### config.mk
export PLATFORM = ihp-sg13g2
export DESIGN_NAME = mac_ctrl
export DESIGN_NICKNAME = d
export VERILOG_FILES = /design/src/rtl/mac_ctrl.sv
export SDC_FILE = /design/constraint.sdc
export NUM_CORES = 1
export LEC_CHECK = 0
export BUFFER_PORTS_ARGS = -buffer_cell sg13g2_buf_2
export CORE_ASPECT_RATIO = 0.75
export CORE_MARGIN = 17
export CORE_UTILIZATION = 45
export CTS_BUF_LIST = sg13g2_buf_8
export DETAILED_ROUTE_END_ITERATION = 7
export PLACE_DENSITY = 0.71
export SLEW_MARGIN = 30
export SYNTH_ARGS = -nofsm -noshare
export SYNTH_HDL_FRONTEND = slang
export SYNTH_SLANG_ARGS = --single-unit
### constraint.sdc
create_clock -name clk -period 4.4 [get_ports clk]
set_clock_uncertainty 0.15 [all_clocks]
set_input_delay 0.22 -clock clk [delete_from_list [all_inputs] [get_ports clk]]
set_output_delay 0.22 -clock clk [all_outputs]
set_load 0.02 [all_outputs]
### src/rtl/mac_ctrl.sv
// mac_ctrl - sequencer for the pipelined mac core.
// Fetches len operand pairs from two synchronous RAMs, streams them into mac
// with valid_in/eof framing, counts valid_out pulses, captures the final
// accumulator into res and strobes done.
// Optional drain watchdog: define MAC_CTRL_TIMEOUT_EN.
module mac_ctrl #(
  parameter int A_WIDTH    = 8,
  parameter int B_WIDTH    = 8,
  parameter int OUT_WIDTH  = 18,
  parameter int ADDR_WIDTH = 8,
  parameter int TIMEOUT    = 16
) (
  input  logic                        clk,
  input  logic                        reset,
  input  logic                        start,
  input  logic [ADDR_WIDTH:0]         len,
  input  logic                        hold,
  output logic                        busy,
  output logic                        done,
  output logic                        err,
  output logic signed [OUT_WIDTH-1:0] res,
  output logic                        rd_en,
  output logic [ADDR_WIDTH-1:0]       rd_addr,
  input  logic [A_WIDTH-1:0]          rd_a_data,
  input  logic [B_WIDTH-1:0]          rd_b_data,
  output logic                        mac_clear,
  output logic                        mac_enable,
  output logic                        mac_valid_in,
  output logic                        mac_eof,
  output logic [A_WIDTH-1:0]          mac_a,
  output logic [B_WIDTH-1:0]          mac_b,
  input  logic signed [OUT_WIDTH-1:0] mac_result,
  input  logic                        mac_valid_out
);

  typedef enum logic [2:0] {
    S_IDLE,
    S_CLEAR,
    S_RUN,
    S_DRAIN,
    S_DONE
  } state_t;

  localparam logic [ADDR_WIDTH:0] CNT_ONE = (ADDR_WIDTH+1)'(1);

  if (TIMEOUT < 1) begin : g_timeout_check
    $error("mac_ctrl: TIMEOUT must be at least 1");
  end

  state_t                        state;
  state_t                        state_nxt;
  logic [ADDR_WIDTH:0]           len_q;
  logic [ADDR_WIDTH:0]           issue_cnt;
  logic [ADDR_WIDTH:0]           valid_cnt;
  logic [ADDR_WIDTH:0]           valid_cnt_inc;
  logic                          vin_q;
  logic                          eof_q;
  logic                          err_q;
  logic signed [OUT_WIDTH-1:0]   res_q;
  logic                          active;
  logic                          step;
  logic                          issue;
  logic                          last_issue;
  logic                          vcount;
  logic                          final_hit;
  logic                          accept;
  logic                          reject;
  logic                          timeout;
  logic                          to_clr_q;

  // Shared decode of the current state and stall condition
  always_comb begin
    active        = (state == S_CLEAR) || (state == S_RUN) || (state == S_DRAIN);
    step          = active && !hold;
    issue         = (state == S_RUN) && !hold;
    last_issue    = (state == S_RUN) && (issue_cnt == len_q - CNT_ONE);
    vcount        = step && mac_valid_out && (state != S_CLEAR);
    valid_cnt_inc = valid_cnt + CNT_ONE;
    accept        = (state == S_IDLE) && start && (len != '0);
    reject        = (state == S_IDLE) && start && (len == '0);
    // Capture normally fires on the len-th pulse; the equality fallback
    // covers a count that already completed before DRAIN was reached.
    final_hit     = (state == S_DRAIN) && !hold &&
                    (vcount ? (valid_cnt_inc == len_q) : (valid_cnt == len_q));
  end

`ifdef MAC_CTRL_TIMEOUT_EN
  logic [31:0] wd_cnt;

  assign timeout = (state == S_DRAIN) && !hold && !vcount && !final_hit &&
                   ((wd_cnt + 32'd1) == 32'(TIMEOUT));

  // Drain watchdog: counts unheld DRAIN cycles since the last valid_out
  always_ff @(posedge clk or posedge reset) begin
    if (reset) begin
      wd_cnt   <= '0;
      to_clr_q <= 1'b0;
    end else begin
      to_clr_q <= timeout;
      if (state != S_DRAIN) begin
        wd_cnt <= '0;
      end else if (!hold) begin
        wd_cnt <= vcount ? '0 : wd_cnt + 32'd1;
      end
    end
  end
`else
  assign timeout  = 1'b0;
  assign to_clr_q = 1'b0;
`endif

  // State register
  always_ff @(posedge clk or posedge reset) begin
    if (reset) begin
      state <= S_IDLE;
    end else begin
      state <= state_nxt;
    end
  end

  // Next-state logic
  always_comb begin
    state_nxt = state;
    unique case (state)
      S_IDLE:  if (accept) state_nxt = S_CLEAR;
      S_CLEAR: if (!hold) state_nxt = S_RUN;
      S_RUN:   if (issue && last_issue) state_nxt = S_DRAIN;
      S_DRAIN: begin
        if (final_hit) begin
          state_nxt = S_DONE;
        end else if (timeout) begin
          state_nxt = S_IDLE;
        end
      end
      S_DONE:  state_nxt = S_IDLE;
      default: state_nxt = S_IDLE;
    endcase
  end

  // Datapath: job length, counters, MAC framing delay, result and error pulse
  always_ff @(posedge clk or posedge reset) begin
    if (reset) begin
      len_q     <= '0;
      issue_cnt <= '0;
      valid_cnt <= '0;
      vin_q     <= 1'b0;
      eof_q     <= 1'b0;
      err_q     <= 1'b0;
      res_q     <= '0;
    end else begin
      err_q <= reject || timeout;
      if (accept) begin
        len_q <= len;
      end
      if (step) begin
        vin_q <= issue;
        eof_q <= issue && last_issue;
        if (state == S_CLEAR) begin
          issue_cnt <= '0;
          valid_cnt <= '0;
        end else begin
          if (issue) begin
            issue_cnt <= issue_cnt + CNT_ONE;
          end
          if (vcount) begin
            valid_cnt <= valid_cnt_inc;
          end
        end
      end
      if (final_hit) begin
        res_q <= mac_result;
      end
    end
  end

  // Output decode
  always_comb begin
    busy         = (state != S_IDLE);
    done         = (state == S_DONE);
    err          = err_q;
    res          = res_q;
    rd_en        = issue;
    rd_addr      = issue_cnt[ADDR_WIDTH-1:0];
    mac_clear    = reset || (state == S_CLEAR) || to_clr_q;
    mac_enable   = step;
    mac_valid_in = vin_q;
    mac_eof      = eof_q;
    mac_a        = rd_a_data;
    mac_b        = rd_b_data;
  end

endmodule

Word level (Yosys, flattened, before mapping)
Index checks and enable logic that the tools add are counted.
Widths: inputs -> output; s select.
{"block": "word_totals", "regBits": 51, "rom_bits": 0, "elab_cells": 57, "latchBits": 0, "mem_bits_rw": 0, "output_inout_bits": 50, "memories": 0}
{"block": "classes", "order_cmp": 0, "shift": 0, "n_addsub": 3, "n_eq_ne": 12, "multipliers": 0, "n_div": 0, "reduce_logical": 24, "bitwise_logic": 0, "n_mux": 10}
{"operator": "$mux 9", "n": 4}
{"operator": "$eq 9x9->1", "n": 3}
{"operator": "$add 9x1->9 const B", "n": 2}
{"operator": "$mux 3", "n": 4}
{"operator": "$pmux 3 s4", "n": 1}
{"operator": "$logic_and 1x1->1", "n": 11}
{"operator": "$logic_not 9->1", "n": 1}
{"operator": "$reduce_bool 9->1", "n": 1}
{"operator": "$sub 9x1->9 const B", "n": 1}
{"operator": "$eq 3x2->1 const B", "n": 2}
{"operator": "$ne 2x2->1 const B", "n": 3}
{"operator": "$reduce_and 2->1", "n": 2}
{"operator": "$reduce_and 4->1", "n": 1}
{"operator": "$reduce_bool 2->1", "n": 2}
{"operator": "$eq 3x1->1 const B", "n": 1}
{"operator": "$eq 3x3->1 const B", "n": 1}
{"operator": "$logic_not 3->1", "n": 1}
{"operator": "$logic_or 1x1->1", "n": 3}
{"operator": "$ne 3x1->1 const B", "n": 1}
{"operator": "$reduce_bool 3->1", "n": 1}
{"operator": "$ne 2x1->1 const B", "n": 1}
{"operator": "$logic_not 1->1", "n": 1}
{"operator": "$mux 1", "n": 1}

Longest topological paths before layout
Gate-level depths: netlist of the first run.
{"block": "logic_depth", "ltp_word": 10, "ltp_mapped": 10, "depth_no_buf": 7}

Worst setup path before layout of the first run
No wires, ideal clock.
{"block": "synth_path", "kind": "register to register", "start": "register state[2]", "end": "register res_q[0] (netlist: res[0])", "path_stages_with_launch": 11, "t_required_ps": 4128, "path_buffers": 3, "slack_ps": 2667, "t_arrival_ps": 1461, "cell_sequence": "dfrbpq_1 -> or2_1 -> buf_4 -> nor3_1 -> xor2_1 -> o21ai_1 -> a22oi_1 -> nor4_2 -> buf_8 -> buf_16 -> mux2_1"}
{"block": "synth_via", "elab_chain_len": 8, "word_cells_on_any_way": 12}
{"item": "from (decl)", "line": "50", "source": "state_t state;"}
{"item": "from (signal assigned)", "line": "117", "source": "state <= state_nxt;"}
{"item": "$eq 3x1->1 or $eq 3x2->1 (tied branches)", "line": "73", "source": "active = (state == S_CLEAR) || (state == S_RUN) || (state == S_DRAIN);"}
{"item": "$logic_or 1x1->1 (2 in series)", "line": "73"}
{"item": "$logic_and 1x1->1", "line": "74", "source": "step = active && !hold;"}
{"item": "$logic_and 1x1->1 (2 in series)", "line": "77", "source": "vcount = step && mac_valid_out && (state != S_CLEAR);"}
{"item": "$mux 1", "line": "84", "source": "(vcount ? (valid_cnt_inc == len_q) : (valid_cnt == len_q));"}
{"item": "$logic_and 1x1->1 (*)", "line": "83", "source": "final_hit = (state == S_DRAIN) && !hold &&"}
{"item": "to (signal assigned)", "line": "171", "source": "res_q <= mac_result;"}
{"item": "to (decl)", "line": "59", "source": "logic signed [OUT_WIDTH-1:0] res_q;"}
Mark *: on every way between the ends. The rest lies on a longest branch, timed or not.
A chain may end at the register's enable or synchronous reset.

Final worst setup path of the first run
{"block": "layout_path", "start": "register state[2]", "end": "register res_q[17] (netlist: res[17])"}
Same word-level chain as after synthesis.

==> results of run 1 <==
[area by class of cell]
cell class	instances	area [sq um]
clock buffer	9	212
fill	645	5360
clock inverter	5	27.2
sequential	51	2500
multi-input combinational	218	2430
inverter	17	92.5
timing repair buffer	81	706
[cells by family after synthesis]
kind of cell	Yosys count	synth area share, %
flip-flops	51	47.0
buffers and inverters	49	7.27
AO/OA/AOI/OAI	52	9.39
AND/OR/NAND/NOR	116	20.4
multiplexers	29	10.2
XOR/XNOR	21	5.74
[registers in the layout, indices dropped and copies added (netlist names)]
signal	count
state	3
issue_cnt	9
valid_cnt	9
mac_valid_in	1
res	18
len_q	9
err	1
mac_eof	1
[Yosys cell counts (all sizes together)]
cell type	count
a22oi	5
or4	1
buf	32
and3	4
nand4	5
inv	17
nand2b	4
a221oi	2
a21oi	15
and2	4
or2	6
nor3	15
nor2	30
dfrbpq	51
nand2	16
nor4	9
nor2b	6
a21o	2
nand3b	5
xnor2	10
mux2	29
xor2	11
o21ai	28
nand3	9
or3	2
[report_power, final]
| part | internal (mW) | total [mW] | switching, mW |
|---|---|---|---|
| clock network | 0.154 | 0.272 | 0.118 |
| logic | 0.203 | 0.436 | 0.232 |
| registers | 0.781 | 0.876 | 0.0949 |
[per-layer routing]
layer	up-vias	wire, um
Metal1	1246	-
Metal2	1167	5220
Metal3	71	5010
Metal4	0	294
Metal5	-	0
[worst register-to-register path, stage by stage, from the launching register on]
cell and delay (ps):
dfrbpq_1 240, or2_1 200, buf_1 150, nor3_1 270, xor2_1 130, o21ai_1 130, a22oi_1 140, nor4_2 280
buf_1 260, mux2_2 230
[per-stage QoR]
stage                     worst slack [ps]  std cells  utilization [%]  hold slack, ps
after floorplan                       2670        318                -             134
after global placement                2190        367             50.6             140
after detailed placement              2080        367             50.6             144
after CTS                             2120        381             52.7            75.2
after global routing                  1970        381             52.7            68.1
final                                 2110        381             52.7            79.7
[final timing paths]
kind	from	end	slack, ps	depth (start not counted)
worst min-delay path	mac_result[7]	res[7]	80	2
worst min register to register	mac_eof	mac_eof	150	2
worst max-delay path	state[2]	res[17]	2110	9
worst max register to register	state[2]	res[17]	2110	9
max in group asynchronous	reset	len_q[8]	3140	5
min in group asynchronous	reset	res[7]	200	2
==> flow_metrics.env, run 1 <==
export IMPL_grt_busiest_layer="Metal2"
export IMPL_grt_usage_pct=7.23
export IMPL_status="finished clean"
export IMPL_die_h_um=128
export IMPL_syn_nets=366
export IMPL_worst_pin_slew_ps=550
export IMPL_placed_area_sq_um=5730
export IMPL_max_stage_delay_ps=280
export IMPL_avgSynthCellArea_sq_um=16.7
export IMPL_dp_hpwl_um=8370
export IMPL_finalMaxSlewViolations=0
export IMPL_cts_setup_buffers=0
export IMPL_cts_num_sinks=51
export IMPL_drc=0
export IMPL_finalSetupViolations=0
export IMPL_syn_inst=318
export IMPL_crit_top_cell="buf_1"
export IMPL_via_count=2484
export IMPL_grt_max_degree=9
export IMPL_fin_setup_tns_ps=0
export IMPL_use_metal2_pct=17.5
export IMPL_synth_seq_cells=51
export IMPL_most_common_layout_cells="buf_2, dfrbpq_1, o21ai_1, nor2_1, inv_1"
export IMPL_finalNetCount=426
export IMPL_cts_hold_buf=0
export IMPL_synth_cell_area_sq_um=5310
export IMPL_layout_drive_gt1_share_pct=23.4
export IMPL_drv_fanout=0
export IMPL_routed_wl_um=10500
export IMPL_clockRootBuffer="buf_8"
export IMPL_core_sq_um=11300
export IMPL_use_metal4_pct=0.303
export IMPL_cts_buffers=9
export IMPL_antenna_cells=0
export IMPL_cp_slowest_cell="nor4_2"
export IMPL_drtIter0Drc=184
export IMPL_cp_required_ps=4310
export IMPL_area_growth_pct=12.3
export IMPL_gp_congestion=0.510
export IMPL_finalCriticalPeriod_ps=2290
export IMPL_grt_pass1_vias=2599
export IMPL_power_density_nw_per_um2=265
export IMPL_die_area_sq_um=20400
export IMPL_timing_final_crit_share_pct=52.0
export IMPL_portBuffers=65
export IMPL_clk_pin_slew_ps=30
export IMPL_cp_max_fo=8
export IMPL_cts_resized=0
export IMPL_finalPower_mw=1.58
export IMPL_ctsLongestPathBuffers=2
export IMPL_viasPerCell=6.52
export IMPL_cp_cell_sequence="or2_1 > buf_1 > nor3_1 > xor2_1 > o21ai_1 > a22oi_1 > nor4_2 > buf_1 > mux2_2"
export IMPL_finalHoldViolations=0
export IMPL_worstSetupEndpointType="flip-flop"
export IMPL_maxSlewHeadroom_pct=78.1
export IMPL_htreeDepth=3
export IMPL_clk_latency_ps=180
export IMPL_io_pins=98
export IMPL_post_drt_wl_per_cell_um=27.6
export IMPL_first_pass_iters=5
export IMPL_path_buf_inv=2
export IMPL_std_cell_rows=24
export IMPL_grt_overflow_total=0
export IMPL_antenna_found_initial=0
export IMPL_synth_area_leaders="dfrbpq_1, mux2_1, o21ai_1"
export IMPL_yosys_area_top_type="dfrbpq_1"
export IMPL_tap_cells=0
export IMPL_grt_util_metal3_pct=12.0
export IMPL_rsz0062_at_grt="false"
export IMPL_start_util_pct=46.9
export IMPL_vdd_drop_max_v=0.00437
export IMPL_yosysTopAreaCellShare_pct=47.0
export IMPL_layout_commonest_cell="buf_2"
export IMPL_worstPathArrival_ps=2200
export IMPL_grt_pass1_wl_um=16500
export IMPL_max_freq_ghz=0.437
export IMPL_start_kind="flip-flop"
export IMPL_maxCapViolCount=0
export IMPL_crit_type="flip-flop to flip-flop"
export IMPL_seq_area_frac_synth_pct=47.0
export IMPL_synthDistinctLibCells=33
export IMPL_fin_area_sq_um=5970
export IMPL_cellLeakagePower_nw=365
export IMPL_hp_class="primary input to flip-flop"
export IMPL_synth_warnings=1
export IMPL_final_antenna_net_count=0
export IMPL_cts_tree="done"
export IMPL_die_x_um=159
export IMPL_path_delay_family="simple AND/OR/NAND/NOR gates"
No activity file was read; power rests on OpenSTA's default activity.
==> inputs of run 2 (changes only) <==
Clock period 4.4 ns to 2.21 ns, I/O delays scaled along.
==> run 2 against run 1 <==
- maximum frequency up 13%
- die area unchanged
- clock-buffer cell count unchanged
- cell count up 9.2%
- setup slack worse by 1900 ps
- critical path type unchanged
==> flow_metrics.env, run 2 (synthesis results as in run 1) <==
export IMPL_status="finished clean"
export IMPL_grt_max_degree=9
export IMPL_cp_required_ps=2110
export IMPL_finalHoldViolations=0
export IMPL_die_h_um=128
export IMPL_maxSlewHeadroom_pct=79.4
export IMPL_hp_class="primary input to flip-flop"
export IMPL_maxCapViolCount=0
export IMPL_finalCriticalPeriod_ps=2020
export IMPL_first_pass_iters=5
export IMPL_vdd_drop_max_v=0.00467
export IMPL_cp_max_fo=8
export IMPL_worstSetupEndpointType="flip-flop"
export IMPL_die_x_um=159
export IMPL_area_growth_pct=21.7
export IMPL_wl_metal2_um=5440
export IMPL_grt_overflow_total=0
export IMPL_max_freq_ghz=0.495
export IMPL_timing_final_crit_share_pct=91.3
export IMPL_drc=0
export IMPL_routed_wl_um=10700
export IMPL_ctsLongestPathBuffers=2
export IMPL_via_count=2485
export IMPL_viasPerCell=5.97
export IMPL_clockRootBuffer="buf_8"
export IMPL_worst_pin_slew_ps=515
export IMPL_cts_resized=0
export IMPL_io_pins=98
export IMPL_grt_usage_pct=7.23
export IMPL_gp_congestion=0.522
export IMPL_grt_pass1_wl_um=16700
export IMPL_die_area_sq_um=20400
export IMPL_drtIter0Drc=165
export IMPL_cts_tree="done"
export IMPL_cts_buffers=9
export IMPL_worstPathArrival_ps=1920
export IMPL_layout_commonest_cell="buf_2"
export IMPL_wl_metal3_um=5010
export IMPL_post_drt_wl_per_cell_um=25.6
export IMPL_layout_drive_gt1_share_pct=21.9
export IMPL_fin_setup_tns_ps=0
export IMPL_portBuffers=65
export IMPL_finalPower_mw=3.19
export IMPL_crit_type="flip-flop to flip-flop"
export IMPL_std_cell_rows=24
export IMPL_rsz0062_at_grt="false"
export IMPL_clk_pin_slew_ps=30
export IMPL_start_util_pct=46.9
export IMPL_finalNetCount=461
export IMPL_final_antenna_net_count=0
export IMPL_cellLeakagePower_nw=344
export IMPL_core_sq_um=11300
export IMPL_wl_metal4_um=210
export IMPL_most_common_layout_cells="buf_2, dfrbpq_1, o21ai_1, nor2_1, dlygate4sd3_1"
export IMPL_drv_fanout=0
export IMPL_antenna_cells=0
export IMPL_tap_cells=0
export IMPL_clk_latency_ps=170
export IMPL_cts_num_sinks=51
export IMPL_finalSetupViolations=0
export IMPL_dp_hpwl_um=8570
export IMPL_cts_setup_buffers=0
export IMPL_largest_reg_flops=18
export IMPL_htreeDepth=3
export IMPL_start_kind="flip-flop"
export IMPL_grt_pass1_vias=2662
export IMPL_antenna_found_initial=0
export IMPL_finalMaxSlewViolations=0
export IMPL_power_density_nw_per_um2=493
[run 2: power breakdown]
| group | switching, mW | internal (mW) | total (mW) |
|---|---|---|---|
| Sequential | 0.178 | 1.55 | 1.73 |
| Clock | 0.225 | 0.306 | 0.532 |
| Combinational | 0.484 | 0.438 | 0.923 |
| Total | 0.888 | 2.30 | 3.19 |
[run 2: worst max-delay path, cell delays in order, from the launching register on]
cell and delay (ps):
dfrbpq_1 230, or2_1 180, nor3_1 230, xor2_1 130, o21ai_1 120, a22oi_1 140, nor4_2 280, buf_2 220
mux2_2 210
[run 2: worst paths after layout]
path / from / endpoint / slack [ps] / cells after the start
min in group asynchronous: reset / res[0] / 70 / 2
hold / removal: start / err / 20 / 3
setup reg to reg: state[2] / res[16] / 190 / 8
setup / recovery: state[2] / res[16] / 190 / 8
hold reg to reg: mac_valid_in / mac_valid_in / 160 / 2
max in group asynchronous: reset / valid_cnt[7] / 1290 / 4
[run 2: what timing repair did]
item | 4_1_cts | 5_1_grt
setup endpoints to repair | 0 | 0
hold buffers | 27 | 0
hold endpoints to repair | 27 | 0
[run 2: metrics by stage]
stage | instance area, sq um | hold WS [ps] | setup slack, ps | std cells | utilization, %
after floorplan | 5310 | 59.2 | 477 | 318 | -
after global placement | 5790 | 71.1 | 227 | 375 | 51.1
after detailed placement | 5790 | 71.1 | 217 | 375 | 51.1
after CTS | 6470 | 7.20 | 194 | 416 | 57.1
after global routing | 6470 | 11.6 | 19.8 | 416 | 57.1
final | 6470 | 18.6 | 192 | 416 | 57.1
[run 2: layout make-up]
type                    instances  area [sq um]
inverters                      17          92.5
fillers                       611          4850
clock buffers                   9           212
flip-flops and latches         51          2500
multi-input cells             218          2430
clock inverters                 5          27.2
repair buffers                116          1210
[run 2: layer usage]
| layer | track usage (%) | part of all wire [%] |
|---|---|---|
| Metal3 | 12.0 | 47 |
| Metal4 | 0.0698 | 2.0 |
| Metal5 | 0 | 0 |
| Metal2 | 17.7 | 51 |
==> inputs of run 3 (changes only) <==
Settings changed: ABC_AREA from default to 1, CORE_UTILIZATION 45 to 46, PLACE_DENSITY 0.71 to 0.73.
==> run 3 against run 2 <==
- via count is 2.1% higher
- non-clock buffer count is 7 lower
- power is 6.8% lower
- sequential power is 8% lower
- core utilization is 0.21 points higher
- combinational power is 8.2% lower
- synthesized cell count is 8.8% higher
- critical path depth is 7 higher
- critical endpoint is now res[13]
==> flow_metrics.env, run 3 <==
export IMPL_status="finished clean"
export IMPL_max_stage_delay_ps=210
export IMPL_hp_class="primary input to flip-flop"
export IMPL_core_sq_um=11200
export IMPL_ctsLongestPathBuffers=2
export IMPL_finalMaxSlewViolations=0
export IMPL_synth_seq_cells=51
export IMPL_die_area_sq_um=20100
export IMPL_synth_cell_area_sq_um=5310
export IMPL_drtIter0Drc=107
export IMPL_gp_congestion=0.470
export IMPL_viasPerCell=5.78
export IMPL_grt_pass1_vias=2658
export IMPL_maxSlewHeadroom_pct=89.7
export IMPL_cp_cell_sequence="inv_2 > nand3_1 > nand2_2 > nand2_2 > nand2_2 > buf_1 > nand4_1 > nand3_1 > nand2_1 > nor2_2 > nand2_2 > nor2_2 > nand2_2 > buf_2 > mux2_1"
export IMPL_grt_usage_pct=7.24
export IMPL_worst_pin_slew_ps=259
export IMPL_grt_overflow_total=0
export IMPL_finalCriticalPeriod_ps=2000
export IMPL_finalSetupViolations=0
export IMPL_cts_tree="done"
export IMPL_holdPathStages=3
export IMPL_post_drt_wl_per_cell_um=23.6
export IMPL_cts_buffers=9
export IMPL_area_growth_pct=20.8
export IMPL_start_kind="flip-flop"
export IMPL_min_to="len_q[8]"
export IMPL_synth_most_common_cell="dfrbpq_1"
export IMPL_crit_top_cell="nand2_2"
export IMPL_yosys_area_top_type="dfrbpq_1"
export IMPL_power_switching_uw=849
export IMPL_syn_nets=394
export IMPL_avgSynthCellArea_sq_um=15.4
export IMPL_timing_rr_start="state[1]"
export IMPL_routed_wl_um=10400
export IMPL_cp_required_ps=2110
export IMPL_drv_fanout=0
export IMPL_die_x_um=158
export IMPL_first_pass_iters=4
export IMPL_worstHoldStart="len[8]"
export IMPL_crit_type="flip-flop to flip-flop"
export IMPL_r2r_cells=15
export IMPL_syn_inst=346
export IMPL_grt_pass1_wl_um=16500
export IMPL_yosysTopAreaCellShare_pct=47.0
export IMPL_synth_warnings=1
export IMPL_clock_power_share_pct=18.1
export IMPL_finalPower_mw=2.97
export IMPL_grt_max_degree=9
export IMPL_p_seq_share_pct=53.4
export IMPL_synthDistinctLibCells=29
export IMPL_via_count=2537
export IMPL_layout_commonest_cell="buf_2"
export IMPL_largest_reg_flops=18
export IMPL_tap_cells=0
export IMPL_cp_slowest_cell="dfrbpq_1"
export IMPL_clk_latency_ps=180
export IMPL_cts_num_sinks=51
export IMPL_finalNetCount=484
export IMPL_path_delay_family="simple AND/OR/NAND/NOR gates"
export IMPL_rsz0062_at_grt="false"
export IMPL_crit_cells=15
export IMPL_rr_endpoint="res[13]"
export IMPL_yosys_top_cells_count="dfrbpq_1, inv_1, nand2_1"
export IMPL_std_cell_rows=24
export IMPL_cellLeakagePower_nw=340
export IMPL_start_util_pct=47.5
export IMPL_seq_area_frac_synth_pct=47.0
export IMPL_final_antenna_net_count=0
export IMPL_antenna_cells=0
export IMPL_worstSetupEndpointType="flip-flop"
export IMPL_finalHoldViolations=0
export IMPL_path_buf_inv=3
export IMPL_max_freq_ghz=0.499
export IMPL_clockRootBuffer="buf_8"
export IMPL_intPower_mw=2.12
export IMPL_worstPathArrival_ps=1910
export IMPL_htreeDepth=3
export IMPL_timing_final_crit_share_pct=90.6
export IMPL_io_pins=98
export IMPL_combinationalPowerShare_pct=28.5
export IMPL_power_density_nw_per_um2=463
export IMPL_sw_frac_of_total_pct=28.6
export IMPL_r2r_slack_ps=210
export IMPL_dp_hpwl_um=8120
export IMPL_synth_area_leaders="dfrbpq_1, nand2_2, mux2_1"
export IMPL_portBuffers=65
export IMPL_most_common_layout_cells="buf_2, dfrbpq_1, inv_1, nand2_1, nand2_2"
export IMPL_layout_drive_gt1_share_pct=28.7
export IMPL_fin_setup_tns_ps=0
export IMPL_drc=0
export IMPL_cp_max_fo=8
export IMPL_synth_flop_cell="dfrbpq_1"
export IMPL_vdd_drop_max_v=0.00907
export IMPL_die_h_um=127
export IMPL_maxCapViolCount=0
export IMPL_clk_pin_slew_ps=30
export IMPL_antenna_found_initial=0
-- run 3: changes by cell type after synthesis, sizes merged, moves of 6 or more --
cell	previous run	this run
inv	17	38
mux2	29	19
o21ai	28	17
or2	6	0
xor2	11	2
nand2	16	70
nor4	9	2
nand3	9	19
-- run 3: worst min-delay path: stages --
cell     delay [ps]
buf_2            60
inv_1            60
o21ai_1          70
-- run 3: metrics by stage --
step,setup slack (ps),hold slack (ps),instance area [sq um],instances,util [%]
global route,12.2,27.2,6420,439,57.3
global placement,164,71.1,5760,400,51.5
floorplan,487,74.6,5310,346,-
detailed placement,113,71.1,5760,400,51.5
finish,207,12.4,6420,439,57.3
CTS,95.5,7.49,6410,439,57.3
-- run 3: cells by family after synthesis --
group | after synthesis | synth area share (%)
and+or+nand+nor | 164 | 28.2
buffers and inverters | 68 | 9.22
DFF | 51 | 47.0
AOI/OAI and AO/OA | 29 | 4.95
muxes | 19 | 6.49
xor gates and xnor gates | 15 | 4.10
-- run 3: worst max-delay path by stage --
stage / start / to / slack, ps
2_1_floorplan: state[1] / res[0] / 490
3_3_place_gp: state[1] / res[0] / 160
3_5_place_dp: state[1] / res[15] / 110
4_1_cts: state[1] / res[7] / 100
5_1_grt: state[1] / res[13] / 10
6_report: state[1] / res[13] / 210
-- run 3: layout make-up --
type	instances	area, sq um
timing repair buffer	109	1140
clock inverter	5	27.2
multi-input combinational	227	2330
fill	602	4770
inverter	38	210
sequential	51	2500
clock buffer	9	212
-- run 3: timing repair --
action	CTS	global route
setup buffers	0	0
endpoints found under the hold margin	25	0
resized for setup	0	4
hold buffers	25	0
setup endpoints to repair	0	16
-- run 3: power groups by stage --
stage | clock (mW) | sequential [mW] | combinational [mW]
after global routing | 0.579 | 1.60 | 0.936
after detailed placement | 0 | 1.60 | 0.804
after global placement | 0 | 1.59 | 0.791
after floorplan | 0 | 1.57 | 0.605
after CTS | 0.548 | 1.59 | 0.838
final | 0.538 | 1.59 | 0.847
-- run 3: routing by layer --
layer   vias up  wire [um]  global-route usage, %  part of all wire, %
Metal5        -         13                      0                 0.13
Metal2     1157       5520                   17.3                   53
Metal1     1327          -                      -                    -
Metal4        2        155                 0.0455                  1.5
Metal3       51       4680                   12.1                   45
